<file path="config.mk">
export PLATFORM = asap7
export DESIGN_NAME = fetch_unit
export DESIGN_NICKNAME = d
export VERILOG_FILES = /design/src/rtl/fetch_pkg.sv /design/src/rtl/fetch_fifo.sv /design/src/rtl/fetch_unit.sv
export SDC_FILE = /design/constraint.sdc
export NUM_CORES = 1
export LEC_CHECK = 0
export ABC_AREA = 1
export BUFFER_PORTS_ARGS = -buffer_cell BUFx4_ASAP7_75t_R
export CAP_MARGIN = 15
export CORE_MARGIN = 2
export CORE_UTILIZATION = 45
export CORNER = TC
export DETAILED_ROUTE_END_ITERATION = 10
export PLACE_DENSITY_LB_ADDON = 0.05
export SLEW_MARGIN = 20
export SYNTH_ARGS = -nofsm -noshare
export SYNTH_HDL_FRONTEND = slang
export SYNTH_HIERARCHICAL = 1
export SYNTH_MINIMUM_KEEP_SIZE = 0
export SYNTH_SLANG_ARGS = --single-unit
</file>
<file path="constraint.sdc">
# times in ps, capacitances in fF
create_clock -name clk -period 620 [get_ports clk]
set_input_delay 0 -clock clk [delete_from_list [all_inputs] [get_ports clk]]
set_output_delay 0 -clock clk [all_outputs]
set_load 3 [all_outputs]
</file>
<file path="src/rtl/fetch_pkg.sv">
`default_nettype none
// +----------------------------------------------------------------+
// | fetch_pkg: shared widths and PC arithmetic for the fetch stage |
// | Rev 1.0                                                        |
// +----------------------------------------------------------------+
package fetch_pkg;

  localparam int unsigned AW_DEF    = 30;
  localparam int unsigned DW_DEF    = 32;
  localparam int unsigned PC_CALC_W = 64;

  // Callers truncate the result to their PC width, which gives modulo-2^AW wrap.
  function automatic logic [PC_CALC_W-1:0] pc_add(input logic [PC_CALC_W-1:0] pc,
                                                  input logic [PC_CALC_W-1:0] off);
    return pc + off;
  endfunction

endpackage
`default_nettype wire

</file>
<file path="src/rtl/fetch_fifo.sv">
`default_nettype none
// +----------------------------------------------------------------+
// | fetch_fifo: registered sync FIFO with flush, count, full/empty  |
// | Rev 1.0                                                        |
// +----------------------------------------------------------------+
module fetch_fifo #(
  parameter int unsigned W     = 8,
  parameter int unsigned DEPTH = 2
) (
  input  logic                     clk,
  input  logic                     rst_n,
  input  logic                     flush,
  input  logic                     push,
  input  logic [W-1:0]             push_data,
  input  logic                     pop,
  output logic [W-1:0]             rd_data,
  output logic [$clog2(DEPTH):0]   count,
  output logic                     full,
  output logic                     empty
);

  localparam int unsigned PW = $clog2(DEPTH);

  logic [W-1:0]  mem_q [DEPTH];
  logic [W-1:0]  mem_d [DEPTH];
  logic [PW-1:0] wr_ptr_q, wr_ptr_d;
  logic [PW-1:0] rd_ptr_q, rd_ptr_d;
  logic [PW:0]   count_q, count_d;
  logic          do_push, do_pop;

  always_comb begin
    full     = (count_q == (PW+1)'(DEPTH));
    empty    = (count_q == '0);
    do_pop   = pop && !empty;
    do_push  = push && !flush && (!full || do_pop);
    mem_d    = mem_q;
    wr_ptr_d = wr_ptr_q;
    rd_ptr_d = rd_ptr_q;
    count_d  = count_q;
    if (do_push) begin
      mem_d[wr_ptr_q] = push_data;
    end
    if (flush) begin
      wr_ptr_d = '0;
      rd_ptr_d = '0;
      count_d  = '0;
    end else begin
      wr_ptr_d = wr_ptr_q + PW'(do_push);
      rd_ptr_d = rd_ptr_q + PW'(do_pop);
      count_d  = count_q + (PW+1)'(do_push) - (PW+1)'(do_pop);
    end
  end

  always_ff @(posedge clk or negedge rst_n) begin
    if (!rst_n) begin
      wr_ptr_q <= '0;
      rd_ptr_q <= '0;
      count_q  <= '0;
      mem_q    <= '{default: '0};
    end else begin
      wr_ptr_q <= wr_ptr_d;
      rd_ptr_q <= rd_ptr_d;
      count_q  <= count_d;
      mem_q    <= mem_d;
    end
  end

  // Head reads as zero while empty so downstream sees clean reset values.
  assign rd_data = empty ? '0 : mem_q[rd_ptr_q];
  assign count   = count_q;

endmodule
`default_nettype wire

</file>
<file path="src/rtl/fetch_unit.sv">
`default_nettype none
// +----------------------------------------------------------------+
// | fetch_unit: PC register, imem request credit, redirect handling |
// | Rev 1.0                                                        |
// +----------------------------------------------------------------+
module fetch_unit
  import fetch_pkg::*;
#(
  parameter int unsigned   AW       = AW_DEF,
  parameter int unsigned   DW       = DW_DEF,
  parameter int unsigned   DEPTH    = 2,
  parameter logic [AW-1:0] RESET_PC = '0
) (
  input  logic          clk,
  input  logic          rst_n,
  output logic          imem_req_valid,
  input  logic          imem_req_ready,
  output logic [AW-1:0] imem_req_addr,
  input  logic          imem_resp_valid,
  input  logic [DW-1:0] imem_resp_data,
  input  logic          redirect_valid,
  input  logic          redirect_jump,
  input  logic [AW-1:0] jump_tgt,
  input  logic [AW-1:0] branch_pc,
  input  logic [AW-1:0] branch_offset,
  output logic          inst_valid,
  input  logic          inst_ready,
  output logic [DW-1:0] inst_data,
  output logic [AW-1:0] inst_pc,
  output logic [AW-1:0] inst_pc4
);

  localparam int unsigned CW = $clog2(DEPTH) + 1;

  logic [AW-1:0]        fetch_pc_q, fetch_pc_d;
  logic [CW-1:0]        drop_q, drop_d;
  logic                 started_q, started_d;

  logic [CW-1:0]        buf_count, outstanding;
  logic                 buf_full, buf_empty, pcq_full, pcq_empty;
  logic [AW+DW-1:0]     buf_head;
  logic [AW-1:0]        pcq_head;
  logic [CW:0]          credit_sum;
  logic                 req_fire, resp_take, resp_keep, inst_pop;
  logic [AW-1:0]        redirect_tgt;
  logic [PC_CALC_W-1:0] tgt_sum, pc_inc_sum, pc4_sum;
  logic                 unused_bits;

  always_comb begin
    tgt_sum        = pc_add(PC_CALC_W'(branch_pc), PC_CALC_W'(branch_offset));
    pc_inc_sum     = pc_add(PC_CALC_W'(fetch_pc_q), PC_CALC_W'(1));
    pc4_sum        = pc_add(PC_CALC_W'(inst_pc), PC_CALC_W'(1));
    redirect_tgt   = redirect_jump ? jump_tgt : tgt_sum[AW-1:0];

    // Stale in-flight requests still hold credit until their responses drain.
    credit_sum     = {1'b0, buf_count} + {1'b0, outstanding};
    imem_req_valid = started_q && (credit_sum < (CW+1)'(DEPTH)) && !redirect_valid;
    req_fire       = imem_req_valid && imem_req_ready;
    resp_take      = imem_resp_valid && !pcq_empty;
    resp_keep      = resp_take && (drop_q == '0) && !redirect_valid;
    inst_pop       = inst_valid && inst_ready && !redirect_valid;

    started_d      = 1'b1;
    fetch_pc_d     = fetch_pc_q;
    drop_d         = drop_q;
    if (redirect_valid) begin
      fetch_pc_d = redirect_tgt;
      // Everything still in flight after this cycle belongs to the old stream.
      drop_d     = outstanding - CW'(resp_take);
    end else begin
      if (req_fire) begin
        fetch_pc_d = pc_inc_sum[AW-1:0];
      end
      if (resp_take && (drop_q != '0)) begin
        drop_d = drop_q - CW'(1);
      end
    end
  end

  always_ff @(posedge clk or negedge rst_n) begin
    if (!rst_n) begin
      fetch_pc_q <= RESET_PC;
      drop_q     <= '0;
      started_q  <= 1'b0;
    end else begin
      fetch_pc_q <= fetch_pc_d;
      drop_q     <= drop_d;
      started_q  <= started_d;
    end
  end

  // Request-PC queue: one entry per in-flight request, so its count is the outstanding total.
  fetch_fifo #(
    .W     (AW),
    .DEPTH (DEPTH)
  ) u_pc_queue (
    .clk       (clk),
    .rst_n     (rst_n),
    .flush     (1'b0),
    .push      (req_fire),
    .push_data (fetch_pc_q),
    .pop       (resp_take),
    .rd_data   (pcq_head),
    .count     (outstanding),
    .full      (pcq_full),
    .empty     (pcq_empty)
  );

  fetch_fifo #(
    .W     (AW + DW),
    .DEPTH (DEPTH)
  ) u_inst_buf (
    .clk       (clk),
    .rst_n     (rst_n),
    .flush     (redirect_valid),
    .push      (resp_keep),
    .push_data ({pcq_head, imem_resp_data}),
    .pop       (inst_pop),
    .rd_data   (buf_head),
    .count     (buf_count),
    .full      (buf_full),
    .empty     (buf_empty)
  );

  assign imem_req_addr = fetch_pc_q;
  assign inst_valid    = !buf_empty;
  assign inst_pc       = buf_head[AW+DW-1:DW];
  assign inst_data     = buf_head[DW-1:0];
  assign inst_pc4      = inst_valid ? pc4_sum[AW-1:0] : '0;

  assign unused_bits = &{1'b0, buf_full, pcq_full,
                         tgt_sum[PC_CALC_W-1:AW], pc_inc_sum[PC_CALC_W-1:AW],
                         pc4_sum[PC_CALC_W-1:AW]};

endmodule
`default_nettype wire

</file>
# == After elaboration in Yosys (flattened, before gate mapping) ==
# Cells that the tools add are included.
# totals
n_memories,0
out_inout_bits,124
ramBits,0
wordCells,92
latchBits,0
ff_bits,225
rom_bits,0
input_bits,129
# classes
n_reduce_logical,29
eq_ne,2
shifts,0
order_cmp,7
n_div,0
multipliers,0
n_mux,23
addsub,14
n_bitwise,4
# ops
cell,count
$mux W62,5
$mux W30,9
$bwmux W124,1
$demux W62 S1,1
$add A30 B1 Y30 const B,2
$bwmux W60,1
$add A30 B30 Y30,1
$demux W30 S1,1
$logic_and A1 B1 Y1,16
$ge A2 B2 Y1 const B,4
$not A1 Y2,4
$logic_not A2 Y1,3
$mux W2,3
$reduce_bool A2 Y1,3
$sub A2 B1 Y2,3
$logic_not A1 Y1,5
$add A1 B1 Y1,4
$add A2 B1 Y2,2
$eq A2 B2 Y1 const B,2
$lt A2 B1 Y1 const B,2
$add A2 B2 Y3,1
$lt A3 B2 Y1 const B,1
$logic_or A1 B1 Y1,2
$mux W1,2
$sub A2 B1 Y2 const B,1

# == Depth between registers and ports, before layout ==
# Gate-level depths: netlist of run 1.
# logic_depth
depth_word,10
mapped_depth,17
ltp_nobuf,15

# == Hierarchy ==
# Netlist of run 1, hierarchy kept.
# modules_own_cells
module,cells_per_inst,seq_area_each_um2,instances,area_per_inst_um2
fetch_unit,877,12.510,1,95.572
fetch_fifo at u_inst_buf,585,48.522,1,92.802
fetch_fifo at u_pc_queue,304,24.261,1,47.750

# == Worst setup path before layout of run 1 ==
# Ideal clock, no wire load.
# synth_path
kind,reg2reg
startpoint,reg u_inst_buf.count_q[0] (netlist: u_inst_buf/count[0])
endpoint,reg u_inst_buf/mem_q[102] (netlist name)
path_buffers,7
slack_ps,148.4
t_required_ps,601.2
stages_incl_launch_ff,16
arrival_time_ps,452.8
synth_period_minus_slack_ps,471.6
setup_time_ps,18.8
cell_sequence,DFFASRHQNx1 > BUFx12f > NAND2x1 > INVx1 > BUFx2 > BUFx2 > INVx1 > BUFx2 > AND3x1 > INVx1 > AOI21x1 > AND2x4 > BUFx12f > BUFx12f > BUFx12f > AO21x2
# synth_between
elab_chain_len,7
word_cells_on_any_way,9
cone_classes,eq/ne: 1; reduce/logical: 8
# synth_rtl
element,line_no,rtl
"start, declared",fetch_fifo.sv:28,"logic [PW:0] count_q, count_d;"
"start signal, assigned",fetch_fifo.sv:63,count_q <= count_d;
$logic_not A2 Y1,fetch_fifo.sv:33,empty = (count_q == '0);
via buf_empty,fetch_unit.sv:40,"logic buf_full, buf_empty, pcq_full, pcq_empty;"
$logic_not A1 Y1,fetch_unit.sv:126,assign inst_valid = !buf_empty;
via inst_valid,fetch_unit.sv:26,"output logic inst_valid,"
$logic_and A1 B1 Y1 (2 in series),fetch_unit.sv:61,inst_pop = inst_valid && inst_ready && !redirect_valid;
via inst_pop,fetch_unit.sv:44,"logic req_fire, resp_take, resp_keep, inst_pop;"
$logic_and A1 B1 Y1,fetch_fifo.sv:34,do_pop = pop && !empty;
$logic_or A1 B1 Y1,fetch_fifo.sv:35,do_push = push && !flush && (!full || do_pop);
$logic_and A1 B1 Y1,fetch_fifo.sv:35,
"end signal, assigned",fetch_fifo.sv:64,mem_q <= mem_d;
"end, declared",fetch_fifo.sv:24,logic [W-1:0] mem_q [DEPTH];
# The timed path passes the listed nets, and every way through them passes these cells.
# A chain may end at the register's enable or synchronous reset.

# == Worst setup path after layout of run 1 ==
# layout_path
startpoint,reg u_inst_buf.count_q[1] (netlist: u_inst_buf/count[1])
endpoint,out inst_pc4[25]
# layout_between
elab_chain_len,4
# layout_rtl
element,line_no,rtl
$logic_not A2 Y1 (*),fetch_fifo.sv:33,
via buf_empty,fetch_unit.sv:40,
$mux W62,fetch_fifo.sv:69,assign rd_data = empty ? '0 : mem_q[rd_ptr_q];
$add A30 B1 Y30,fetch_pkg.sv:15,return pc + off;
$mux W30 (*),fetch_unit.sv:129,assign inst_pc4 = inst_valid ? pc4_sum[AW-1:0] : '0;
"end, declared",fetch_unit.sv:30,output logic [AW-1:0] inst_pc4
# Mark *: on every way through the listed nets, which the timed path passes. The rest lies on a longest branch.

==> results.md, run 1 <==
- Tightest Pin Transition: 246 ps
- Initial DRC Count: 404
- Crit path time final: 592 ps
- Register share of total power: a little over two fifths
- Clk buf depth: 3
- Via count: 18100
- Worst-path fanout max: 25
- # rows: 84
- DR vias/cell: 6.79
- # nets final: 2612
- Root Driver: BUFx8
- Number of max-slew violations in the final report: 0
- Sequential cell area: 85.3 um2
- PD cells: 4340 nW/um2
- Final setup fails: 0
- Fillers: between 2000 and 3000
- # diodes: 0
- H-tree Lvls: 1
- Worst endpoint required time: 620 ps
- Pleak: 240 nW
- Clock Power Share: 26.4%
- Routed wire length: between 5 and 6 mm
- Number of synthesized register bits: ~230
- CTS tree: done
- Multi-input gate area: 134 um2
- Vias in the first global route: about 17000
- Cells after synthesis: 1766
- Sequential share of the synthesized area: 36.1%
- Setup bufs post-CTS: 0
- Post-route antenna net violation count: 0
- Yosys top cell by area: DFFASRHQNx1
- Vert. Die Dim: 26.9 um
- Mapped Area: 236 um2
- Yosys warnings: 34
- Status: complete, but fails checks
- Syn Area/Cell: 0.134 um2
- Gpl congestion: around 0.55
- Top cells by area, synth: DFFASRHQNx1, NOR2x1, AO21x1
- Peak supply drop: between 0.002 and 0.0025 V
- Die width: 26.9 um
- Pint: between 0.8 and 0.9 mW
- Clk slew on worst S/H paths: 19 ps
- Highest Clock Rate: roughly 1700 MHz
- Wire per inst: 2.20 um
- Post-DP HPWL: 4.30 mm
- Setup CP Type: reg2out
- Cell variety after synth: 44
- First-pass GRT wire length: just over 9 mm
- Cts bufs inserted: 15
- Clk Latency, worst-skew pair: 85 ps
- Hold Crit Class: in2reg
- Combinational Power Share: 31.5%
- Grt ovf: 0
- Fin Clk Skew: slightly above 9 ps
- Max_slew headroom: 23.2%
- Largest net degree at the start of global routing: 150
- Final Hold Fails: 1
- Die footprint: 724 um2
- Fin crit share: 95.5%
- Fraction of layout cells with a size suffix above 1: 35.9%
- Fin util: a little under three fifths
- IO buf count: 252
- Startpoint Class: register
- Fin Setup TNS: 0 ps
- Area share of the largest cell type after synthesis: a little over a third
- RSZ-0062 raised after global routing: false
- Num Clock Sinks: 225
- Critical path arrival: between 500 and 600 ps
- Drt drc: 0
- Max_cap viols: 0
- IO Pins: 253
- Initial cell density of the core: around 46%
- Sw frac: around a third
- GR Util All Layers: a little under a tenth
- Psw: 0.412 mW
- Failing checks: hold timing
- Crit path capture type: primary output
- Core box area: 518 um2
- Hold Slack: -0.102 ps
- Area Growth Syn to Fin: 25.7%
- Initial DRT Pass Iterations: 3
-- synthesized netlist by cell type (all sizes together) --
library cell  number
AO21             338
NOR2             314
DFFASRHQN        225
AOI21            184
INV              132
NAND2            122
BUF               94
OAI21             93
XOR2              59
AND2              49
AND3              36
OA21              35
XNOR2             26
NAND3              9
AOI22              8
AND4               7
OA211              7
OR3                6
NOR3               5
OR2                3
OR4                3
TIEHI              3
AND5               2
OA22               2
AO221              1
AO32               1
FA                 1
TIELO              1
-- critical path: stages, from the launching register on --
cell and delay, ps:
DFFASRHQNx1 92, NAND2x1 32, INVx2 46, AO21x1 38, AOI21x1 28, NAND2x2 20, NOR2x2 19, NAND2x2 15
NOR2x2 25, NAND2x2 22, OR3x2 46, NOR2x2 18, AND2x4 25, AO21x1 18, AND3x2 26, BUFx4 27
-- timing repair --
action | CTS | global route
endpoints found under the setup margin | 0 | 0
hold buffers | 293 | 1
hold endpoints to repair | 180 | 11
-- stage by stage --
| step | setup WS (ps) | cell area [um2] | hold WS, ps | std cells | power (mW) |
|---|---|---|---|---|---|
| after global routing | 1.53 | 297 | 0.363 | 2658 | 1.33 |
| after global placement | 128 | 269 | 1.93 | 2337 | 0.916 |
| after detailed placement | 119 | 269 | 4.82 | 2337 | 0.919 |
| after CTS | 23.5 | 296 | 0.0152 | 2655 | 1.29 |
| final | 27.9 | 297 | -0.102 | 2658 | 1.29 |
| after floorplan | 148 | 246 | -21.2 | 1993 | 0.831 |
-- cells in the final DEF (no fill, tap or decap), types with 4 or more instances in the layout --
cell,count
NOR3x1,5
NOR2x1,305
BUFx2,296
AO21x2,89
AOI21x1,184
TIEHIx1,226
AND3x1,32
AND4x1,6
INVx1,120
AND2x2,46
NAND2x1,116
BUFx3,11
INVx8,4
NAND2x2,6
OAI21x1,93
XOR2x2,58
BUFx6f,6
AOI22x1,8
NOR2x2,9
INVx2,8
BUFx16f,12
AO21x1,249
DFFASRHQNx1,225
NAND3x1,9
OA21x2,35
BUFx8,6
BUFx10,4
OA211x2,7
TIELOx1,5
OR3x1,5
XNOR2x2,26
BUFx4,251
-- per-layer routing --
layer	wire length, um	share of wire (%)	vias up	global-route usage (%)
M7	0	0	-	0
M6	0	0	0	0
M5	147	2.5	0	1.66
M4	430	7.4	129	2.25
M3	2950	50	788	20.0
M2	2320	40	10100	22.2
M1	-	-	7044	-
-- state kept, by name (all words and copies together), names as in the netlist --
register	count
u_inst_buf/mem_q	124
u_pc_queue/mem_q	60
imem_req_addr	30
drop_q	2
u_inst_buf/count	2
u_pc_queue/count	2
started_q	1
u_inst_buf/rd_ptr_q	1
u_inst_buf/wr_ptr_q	1
u_pc_queue/rd_ptr_q	1
u_pc_queue/wr_ptr_q	1
-- cell type report --
| cell class | count | area share (%) |
|---|---|---|
| multi-input cells | 1311 | 45.2 |
| flip-flops and latches | 225 | 28.7 |
| repair buffers | 566 | 16.9 |
| tie cells | 231 | 3.41 |
| inverters | 132 | 2.08 |
| clock buffers | 22 | 1.80 |
| well taps | 168 | 1.65 |
| clock inverters | 3 | 0.123 |
-- cell families (layout without fill, tap and decap cells) --
kind of cell / after synthesis / after routing / share of synthesized area [%]
xor+xnor: 85 / 85 / 5.78
compound gates: 669 / 669 / 29.3
flops: 225 / 225 / 36.1
fa+ha+maj: 1 / 1 / 0.0864
other cells: 4 / 231 / 0.0741
buf+inv: 226 / 723 / 6.95
simple gates: 556 / 556 / 21.6
-- power groups by stage --
stage	sequential, mW	combinational (mW)	clock [mW]
final	0.541	0.406	0.340
after floorplan	0.543	0.288	0
after detailed placement	0.549	0.369	0
after global routing	0.545	0.427	0.357
after global placement	0.549	0.366	0
after CTS	0.541	0.405	0.344
-- final timing paths --
kind	slack (ps)	from	cells after the start	end
worst max-delay path	28	u_inst_buf/count[1]	15	inst_pc4[25]
worst min-delay path	-0.1	inst_ready	5	u_inst_buf/rd_ptr_q
worst max register to register	102	u_pc_queue/count[1]	12	u_inst_buf/mem_q[30]
worst min register to register	61	imem_req_addr[11]	1	imem_req_addr[11]
max in group asynchronous	485	rst_n	9	imem_req_addr[29]
min in group asynchronous	5	rst_n	7	u_inst_buf/mem_q[33]
Power figures use the tool's default switching activity.
==> run 2: changes to the inputs <==
Clock period 620 ps to 665 ps, I/O delays scaled along.
==> run 2 against run 1 <==
  * The flow now finishes without violations
  * Setup slack better by 29 ps
  * Design area is 0.20% lower
  * Via count hardly changed
  * Largest cell class unchanged
  * Highest routed layer unchanged
  * Largest power group unchanged
==> results.md, run 2 (synthesized netlist as in run 1, its figures left out) <==
- Status: finished, final reports clean
- Grt ovf: 0
- Startpoint Class: register
- Root Driver: BUFx8
- Routed wl M3: 2.94 mm
- Cts bufs inserted: 14
- CTS tree: done
- H-tree Lvls: 1
- Num Clock Sinks: 225
- First-pass GRT wire length: 9.10 mm
- Sw frac: 31.8%
- Crit path capture type: primary output
- Max_cap viols: 0
- Vias in the first global route: 16800
- CP startpoint: u_inst_buf/count[0]
- Multi-input gate area: 134 um2
- Combinational Power Share: roughly a third
- Psw: ~0.38 mW
- M4 WL: 437 um
- Initial DRC Count: ~360
- Number of max-slew violations in the final report: 0
- Final Hold Fails: 0
- R2R Path Start: u_pc_queue/count[0]
- Fin Clk Skew: 8.55 ps
- Pleak: 240 nW
- Commonest non-fill, non-tap cell in the layout: NOR2x1
- Fin Setup TNS: 0 ps
- Routed wire length: 5.83 mm
- PD cells: 4040 nW/um2
- Die footprint: 724 um2
- Core box area: about 520 um2
- CP Cell Sequence: NAND2x1, INVx2, AO21x1, AOI21x1, NAND2x2, NOR2x2, NAND2x2, NOR2x2, NAND2x2, OR3x2, NOR2x2, AND2x4, AO21x1, AND3x2, BUFx4
- # diodes: 0
- Setup CP Type: reg2out
- Fin crit share: 91.5%
- Sequential cell area: about 85 um2
- Worst Hold Launch: branch_pc[11]
- Tightest Pin Transition: 232 ps
- Gpl congestion: 0.545
- Wire length on M2: about 2.3 mm
- Drt drc: 0
- CP delay by family, top: simple AND/OR/NAND/NOR gates
- Buf/Inv on CP: 2
- Fraction of layout cells with a size suffix above 1: 35.7%
- Clock Power Share: 26.4%
- RSZ-0062 raised after global routing: false
- Clk slew on worst S/H paths: between 15 and 20 ps
- Largest net degree at the start of global routing: 116
- Crit-path slowest cell: DFFASRHQNx1
- Initial cell density of the core: 45.6%
- Post-DP HPWL: about 4.3 mm
- # rows: 84
- Via count: around 18000
- Slowest Stage Delay on Critical Path: 104 ps
- Most flops, register: u_inst_buf/mem_q
- Max reg flops: 124
- Clk Latency, worst-skew pair: roughly 84 ps
- Clk buf depth: 3
- Register share of total power: 42.1%
- Fillers: 2938
- DR vias/cell: 6.81
- Placement Setup Slack: between 100 and 150 ps
- Worst-path fanout max: 24
- Wire per inst: 2.20 um
- Die width: around 27 um
- Most frequent cells in the layout: NOR2x1, BUFx2, BUFx4
- Setup ws final: 56.5 ps
- Max_slew headroom: 27.4%
- Max Used Layer: M5
- Peak supply drop: 0.00219 V
- Final setup fails: 0
- Pint: between 0.8 and 0.9 mW
- Highest Clock Rate: approximately 1600 MHz
- Post-route antenna net violation count: 0
- Vert. Die Dim: 26.9 um
- IO Pins: roughly 250
- GR Util All Layers: under 10%
- # nets final: 2605
- Initial DRT Pass Iterations: 4
- Area Growth Syn to Fin: 25.4%
- Worst endpoint required time: between 600 and 700 ps
- Crit path time final: 608 ps
- IO buf count: 252
- Critical path arrival: around 610 ps
- Hold Crit Class: in2reg
-- run 2: changes by cell type in the layout (fill, tap and decap cells not counted) --
cell | previous run | this run
BUFx2 | 296 | 288
INVx8 | 4 | 2
BUFx10 | 4 | 5
BUFx3 | 11 | 10
BUFx6f | 6 | 7
BUFx8 | 6 | 5
INVx3 | 1 | 2
INVx6 | 0 | 1
-- run 2: worst min-delay path, stage by stage --
cell and delay [ps]:
BUFx4 23, XOR2x2 28, XOR2x2 24, AO21x1 18, AOI22x1 9
-- run 2: path summary, 6_finish.rpt --
check                                       endpoint  slack, ps  depth (start not counted)
worst max-delay path                    inst_pc4[25]         57                         15
worst min-delay path               imem_req_addr[11]          5                          5
worst max register to register   u_inst_buf/mem_q[3]        106                         12
worst min register to register     imem_req_addr[11]         61                          1
max in group asynchronous          imem_req_addr[26]        530                          8
min in group asynchronous       u_inst_buf/mem_q[52]         11                          7
-- run 2: metal layers --
| metal | vias to the layer above | track usage, % |
|---|---|---|
| M3 | 839 | 20.1 |
| M2 | 10100 | 21.9 |
| M5 | 0 | 1.68 |
| M7 | - | 0 |
| M6 | 0 | 0 |
| M4 | 127 | 2.28 |
| M1 | 7028 | - |
-- run 2: metrics by stage --
step,instance area [um2],hold WS (ps),total power [mW],std cells,util [%]
2_1_floorplan,246,-21.2,0.775,1993,-
3_3_place_gp,268,29.1,0.854,2336,51.8
3_5_place_dp,268,33.2,0.856,2336,51.8
4_1_cts,295,0.0279,1.20,2644,56.9
5_1_grt,296,1.68,1.24,2650,57.2
6_report,296,4.91,1.20,2650,57.2
-- run 2: layout make-up --
cell class / count / share of cell area (%)
Clock buffer: 20 / 1.81
Clock inverter: 3 / 0.0886
Inverter: 132 / 2.09
Multi-Input combinational cell: 1311 / 45.3
Sequential cell: 225 / 28.8
Tap cell: 168 / 1.65
Tie cell: 231 / 3.41
Timing Repair Buffer: 560 / 16.8
-- run 2: power by group through the flow --
stage / Sequential [mW] / Clock [mW] / Combinational [mW]
5_1_grt: 0.508 / 0.331 / 0.396
4_1_cts: 0.504 / 0.320 / 0.375
2_1_floorplan: 0.506 / 0 / 0.268
3_5_place_dp: 0.512 / 0 / 0.344
6_report: 0.503 / 0.315 / 0.377
3_3_place_gp: 0.512 / 0 / 0.342
-- run 2: timing repair --
| action | CTS | global route |
|---|---|---|
| hold buffers | 285 | 4 |
| endpoints found under the hold margin | 216 | 4 |
| setup buffers | 0 | 0 |
==> run 3: changes to the inputs <==
--- a/config.mk
+++ b/config.mk
@@ -11,3 +11,3 @@
 export CORE_MARGIN = 2
-export CORE_UTILIZATION = 45
+export CORE_UTILIZATION = 59
 export CORNER = TC
==> constraint.sdc (replaced) <==
# times in ps, capacitances in fF
create_clock -name clk -period 665 [get_ports clk]
set_input_delay 33.25 -clock clk [delete_from_list [all_inputs] [get_ports clk]]
set_output_delay 33.25 -clock clk [all_outputs]
set_load 3 [all_outputs]
==> run 3 against run 2 <==
  * Clock skew shrank 0.059 ps
  * Setup slack got worse by 28 ps
  * Non-clock buffer count decreased by 89
  * Design area decreased by 1.9%
  * Register-to-register slack improved by 11 ps
  * Sequential power barely moved
  * Critical endpoint is now inst_pc4[27]
==> results.md, run 3 (synthesized netlist as in run 1, its figures left out) <==
- Status: finished, final reports clean
- Pleak: 234 nW
- Pint: between 0.8 and 0.9 mW
- Num Clock Sinks: 225
- M4 WL: 647 um
- Die width: 24.0 um
- Hold Crit Class: in2reg
- Setup CP Type: reg2out
- Via count: between 15000 and 20000
- Clk slew on worst S/H paths: approximately 17 ps
- Vias in the first global route: 16800
- # rows: 73
- IO Pins: between 200 and 300
- Fraction of layout cells with a size suffix above 1: 33.9%
- Tightest Pin Transition: between 200 and 250 ps
- IO buf count: 252
- Crit-path slowest cell: DFFASRHQNx1
- Initial DRT Pass Iterations: 4
- Worst-path fanout max: 20
- # nets final: 2528
- Clk Latency, worst-skew pair: roughly 100 ps
- Combinational Power Share: 30.6%
- DR vias/cell: 7.03
- Register share of total power: 41.9%
- First-pass GRT wire length: 8.81 mm
- CTS tree: done
- Most frequent cells in the layout: NOR2x1, BUFx4, AO21x1
- Drt drc: 0
- Most flops, register: u_inst_buf/mem_q
- Routed wl M3: 2.85 mm
- Fin Clk Skew: 8.49 ps
- Initial cell density of the core: between 60% and 70%
- Startpoint Class: register
- Routed wire length: around 5.6 mm
- Area Growth Syn to Fin: 23.0%
- H-tree Lvls: 1
- Fin crit share: a little over nine tenths
- Final Hold Fails: 0
- Die footprint: between 500 and 600 um2
- Buf/Inv on CP: 3
- Root Driver: BUFx4
- Clk buf depth: 3
- Final setup fails: 0
- RSZ-0062 raised after global routing: false
- Gpl congestion: 0.576
- Fin Setup TNS: 0 ps
- Largest net degree at the start of global routing: 165
- Cts bufs inserted: 26
- CP Cell Sequence: NAND2x1, INVx2, AO21x1, AOI21x1, NAND2x2, NOR2x2, NAND2x2, NOR2x2, NAND2x2, INVx2, AND3x1, AND3x4, NAND3x1, AND2x2, NOR2x2, BUFx4
- Commonest non-fill, non-tap cell in the layout: NOR2x1
- Highest Clock Rate: 1570 MHz
- Initial DRC Count: 432
- Wire length on M2: approximately 1.9 mm
- Clock Power Share: 27.5%
- Critical path arrival: ~600 ps
- Psw: 0.376 mW
- GR Util All Layers: 11.3%
- Post-DP HPWL: 4.19 mm
- Total power: 1.20 mW
- PD cells: 4150 nW/um2
- Sw frac: 31.2%
- # diodes: 0
- Vert. Die Dim: 24.0 um
- Grt ovf: 0
- CP delay by family, top: simple AND/OR/NAND/NOR gates
- Crit path capture type: primary output
- Peak supply drop: 0.00172 V
- Fin util: 73.9%
- Max_cap viols: 0
- Max_slew headroom: around 28%
- Post-route antenna net violation count: 0
- Worst endpoint required time: between 600 and 700 ps
- Wire per inst: approximately 2.2 um
- Slowest Stage Delay on Critical Path: 93 ps
- Core box area: 393 um2
- Fillers: between 1500 and 2000
- Max reg flops: roughly 120
- Crit path time final: 636 ps
- Number of max-slew violations in the final report: 0
## run 3: worst paths after layout
| check | from | endpoint | slack (ps) | depth (start not counted) |
|---|---|---|---|---|
| max reg2reg | u_pc_queue/count[0] | u_inst_buf/mem_q[27] | 117 | 12 |
| min in group asynchronous | rst_n | u_inst_buf/mem_q[91] | 13 | 6 |
| max | u_inst_buf/count[1] | inst_pc4[27] | 29 | 16 |
| min reg2reg | imem_req_addr[11] | imem_req_addr[11] | 63 | 1 |
| max in group asynchronous | rst_n | drop_q[0] | 524 | 7 |
| min | branch_offset[18] | imem_req_addr[18] | 5 | 5 |
## run 3: worst min-delay path: stages
cell and delay [ps]:
BUFx4 22, XOR2x2 28, OAI21x1 11, OAI21x1 14, AOI21x1 8
## run 3: metal layers
layer	track usage, %	vias to the layer above	share of wire, %
M7	0	-	0
M6	0	0	0
M5	2.24	0	3.1
M4	3.51	149	12
M3	24.3	1181	51
M2	25.0	9805	34
M1	-	6886	-
## run 3: area by class of cell
class	count	area, um2	area share, %
clock buffers	45	6.78	2.33
clock inverters	2	0.146	0.0502
inverters	132	6.18	2.13
multi-input cells	1311	134	46.2
flip-flops and latches	225	85.3	29.4
well taps	146	4.26	1.47
tie cells	231	10.1	3.48
repair buffers	471	43.4	14.9
## run 3: metrics by stage
stage	setup slack [ps]	area, um2	hold WS (ps)	instances
floorplan	172	246	12.1	1993
global placement	136	268	42.8	2315
detailed placement	129	268	43.8	2315
CTS	23.3	289	0.360	2552
global route	3.25	290	0.115	2563
finish	28.6	290	5.28	2563
## run 3: repair_timing
| action | 4_1_cts | 5_1_grt |
|---|---|---|
| endpoints found under the setup margin | 0 | 1 |
| setup buffers | 0 | 0 |
| hold endpoints to repair | 157 | 8 |
| hold buffers | 190 | 9 |
## run 3: power by group through the flow
stage | clock network (mW) | logic (mW) | registers, mW
6_report | 0.331 | 0.368 | 0.505
5_1_grt | 0.346 | 0.386 | 0.508
4_1_cts | 0.333 | 0.364 | 0.505
3_5_place_dp | 0 | 0.343 | 0.513
3_3_place_gp | 0 | 0.340 | 0.512
2_1_floorplan | 0 | 0.268 | 0.506
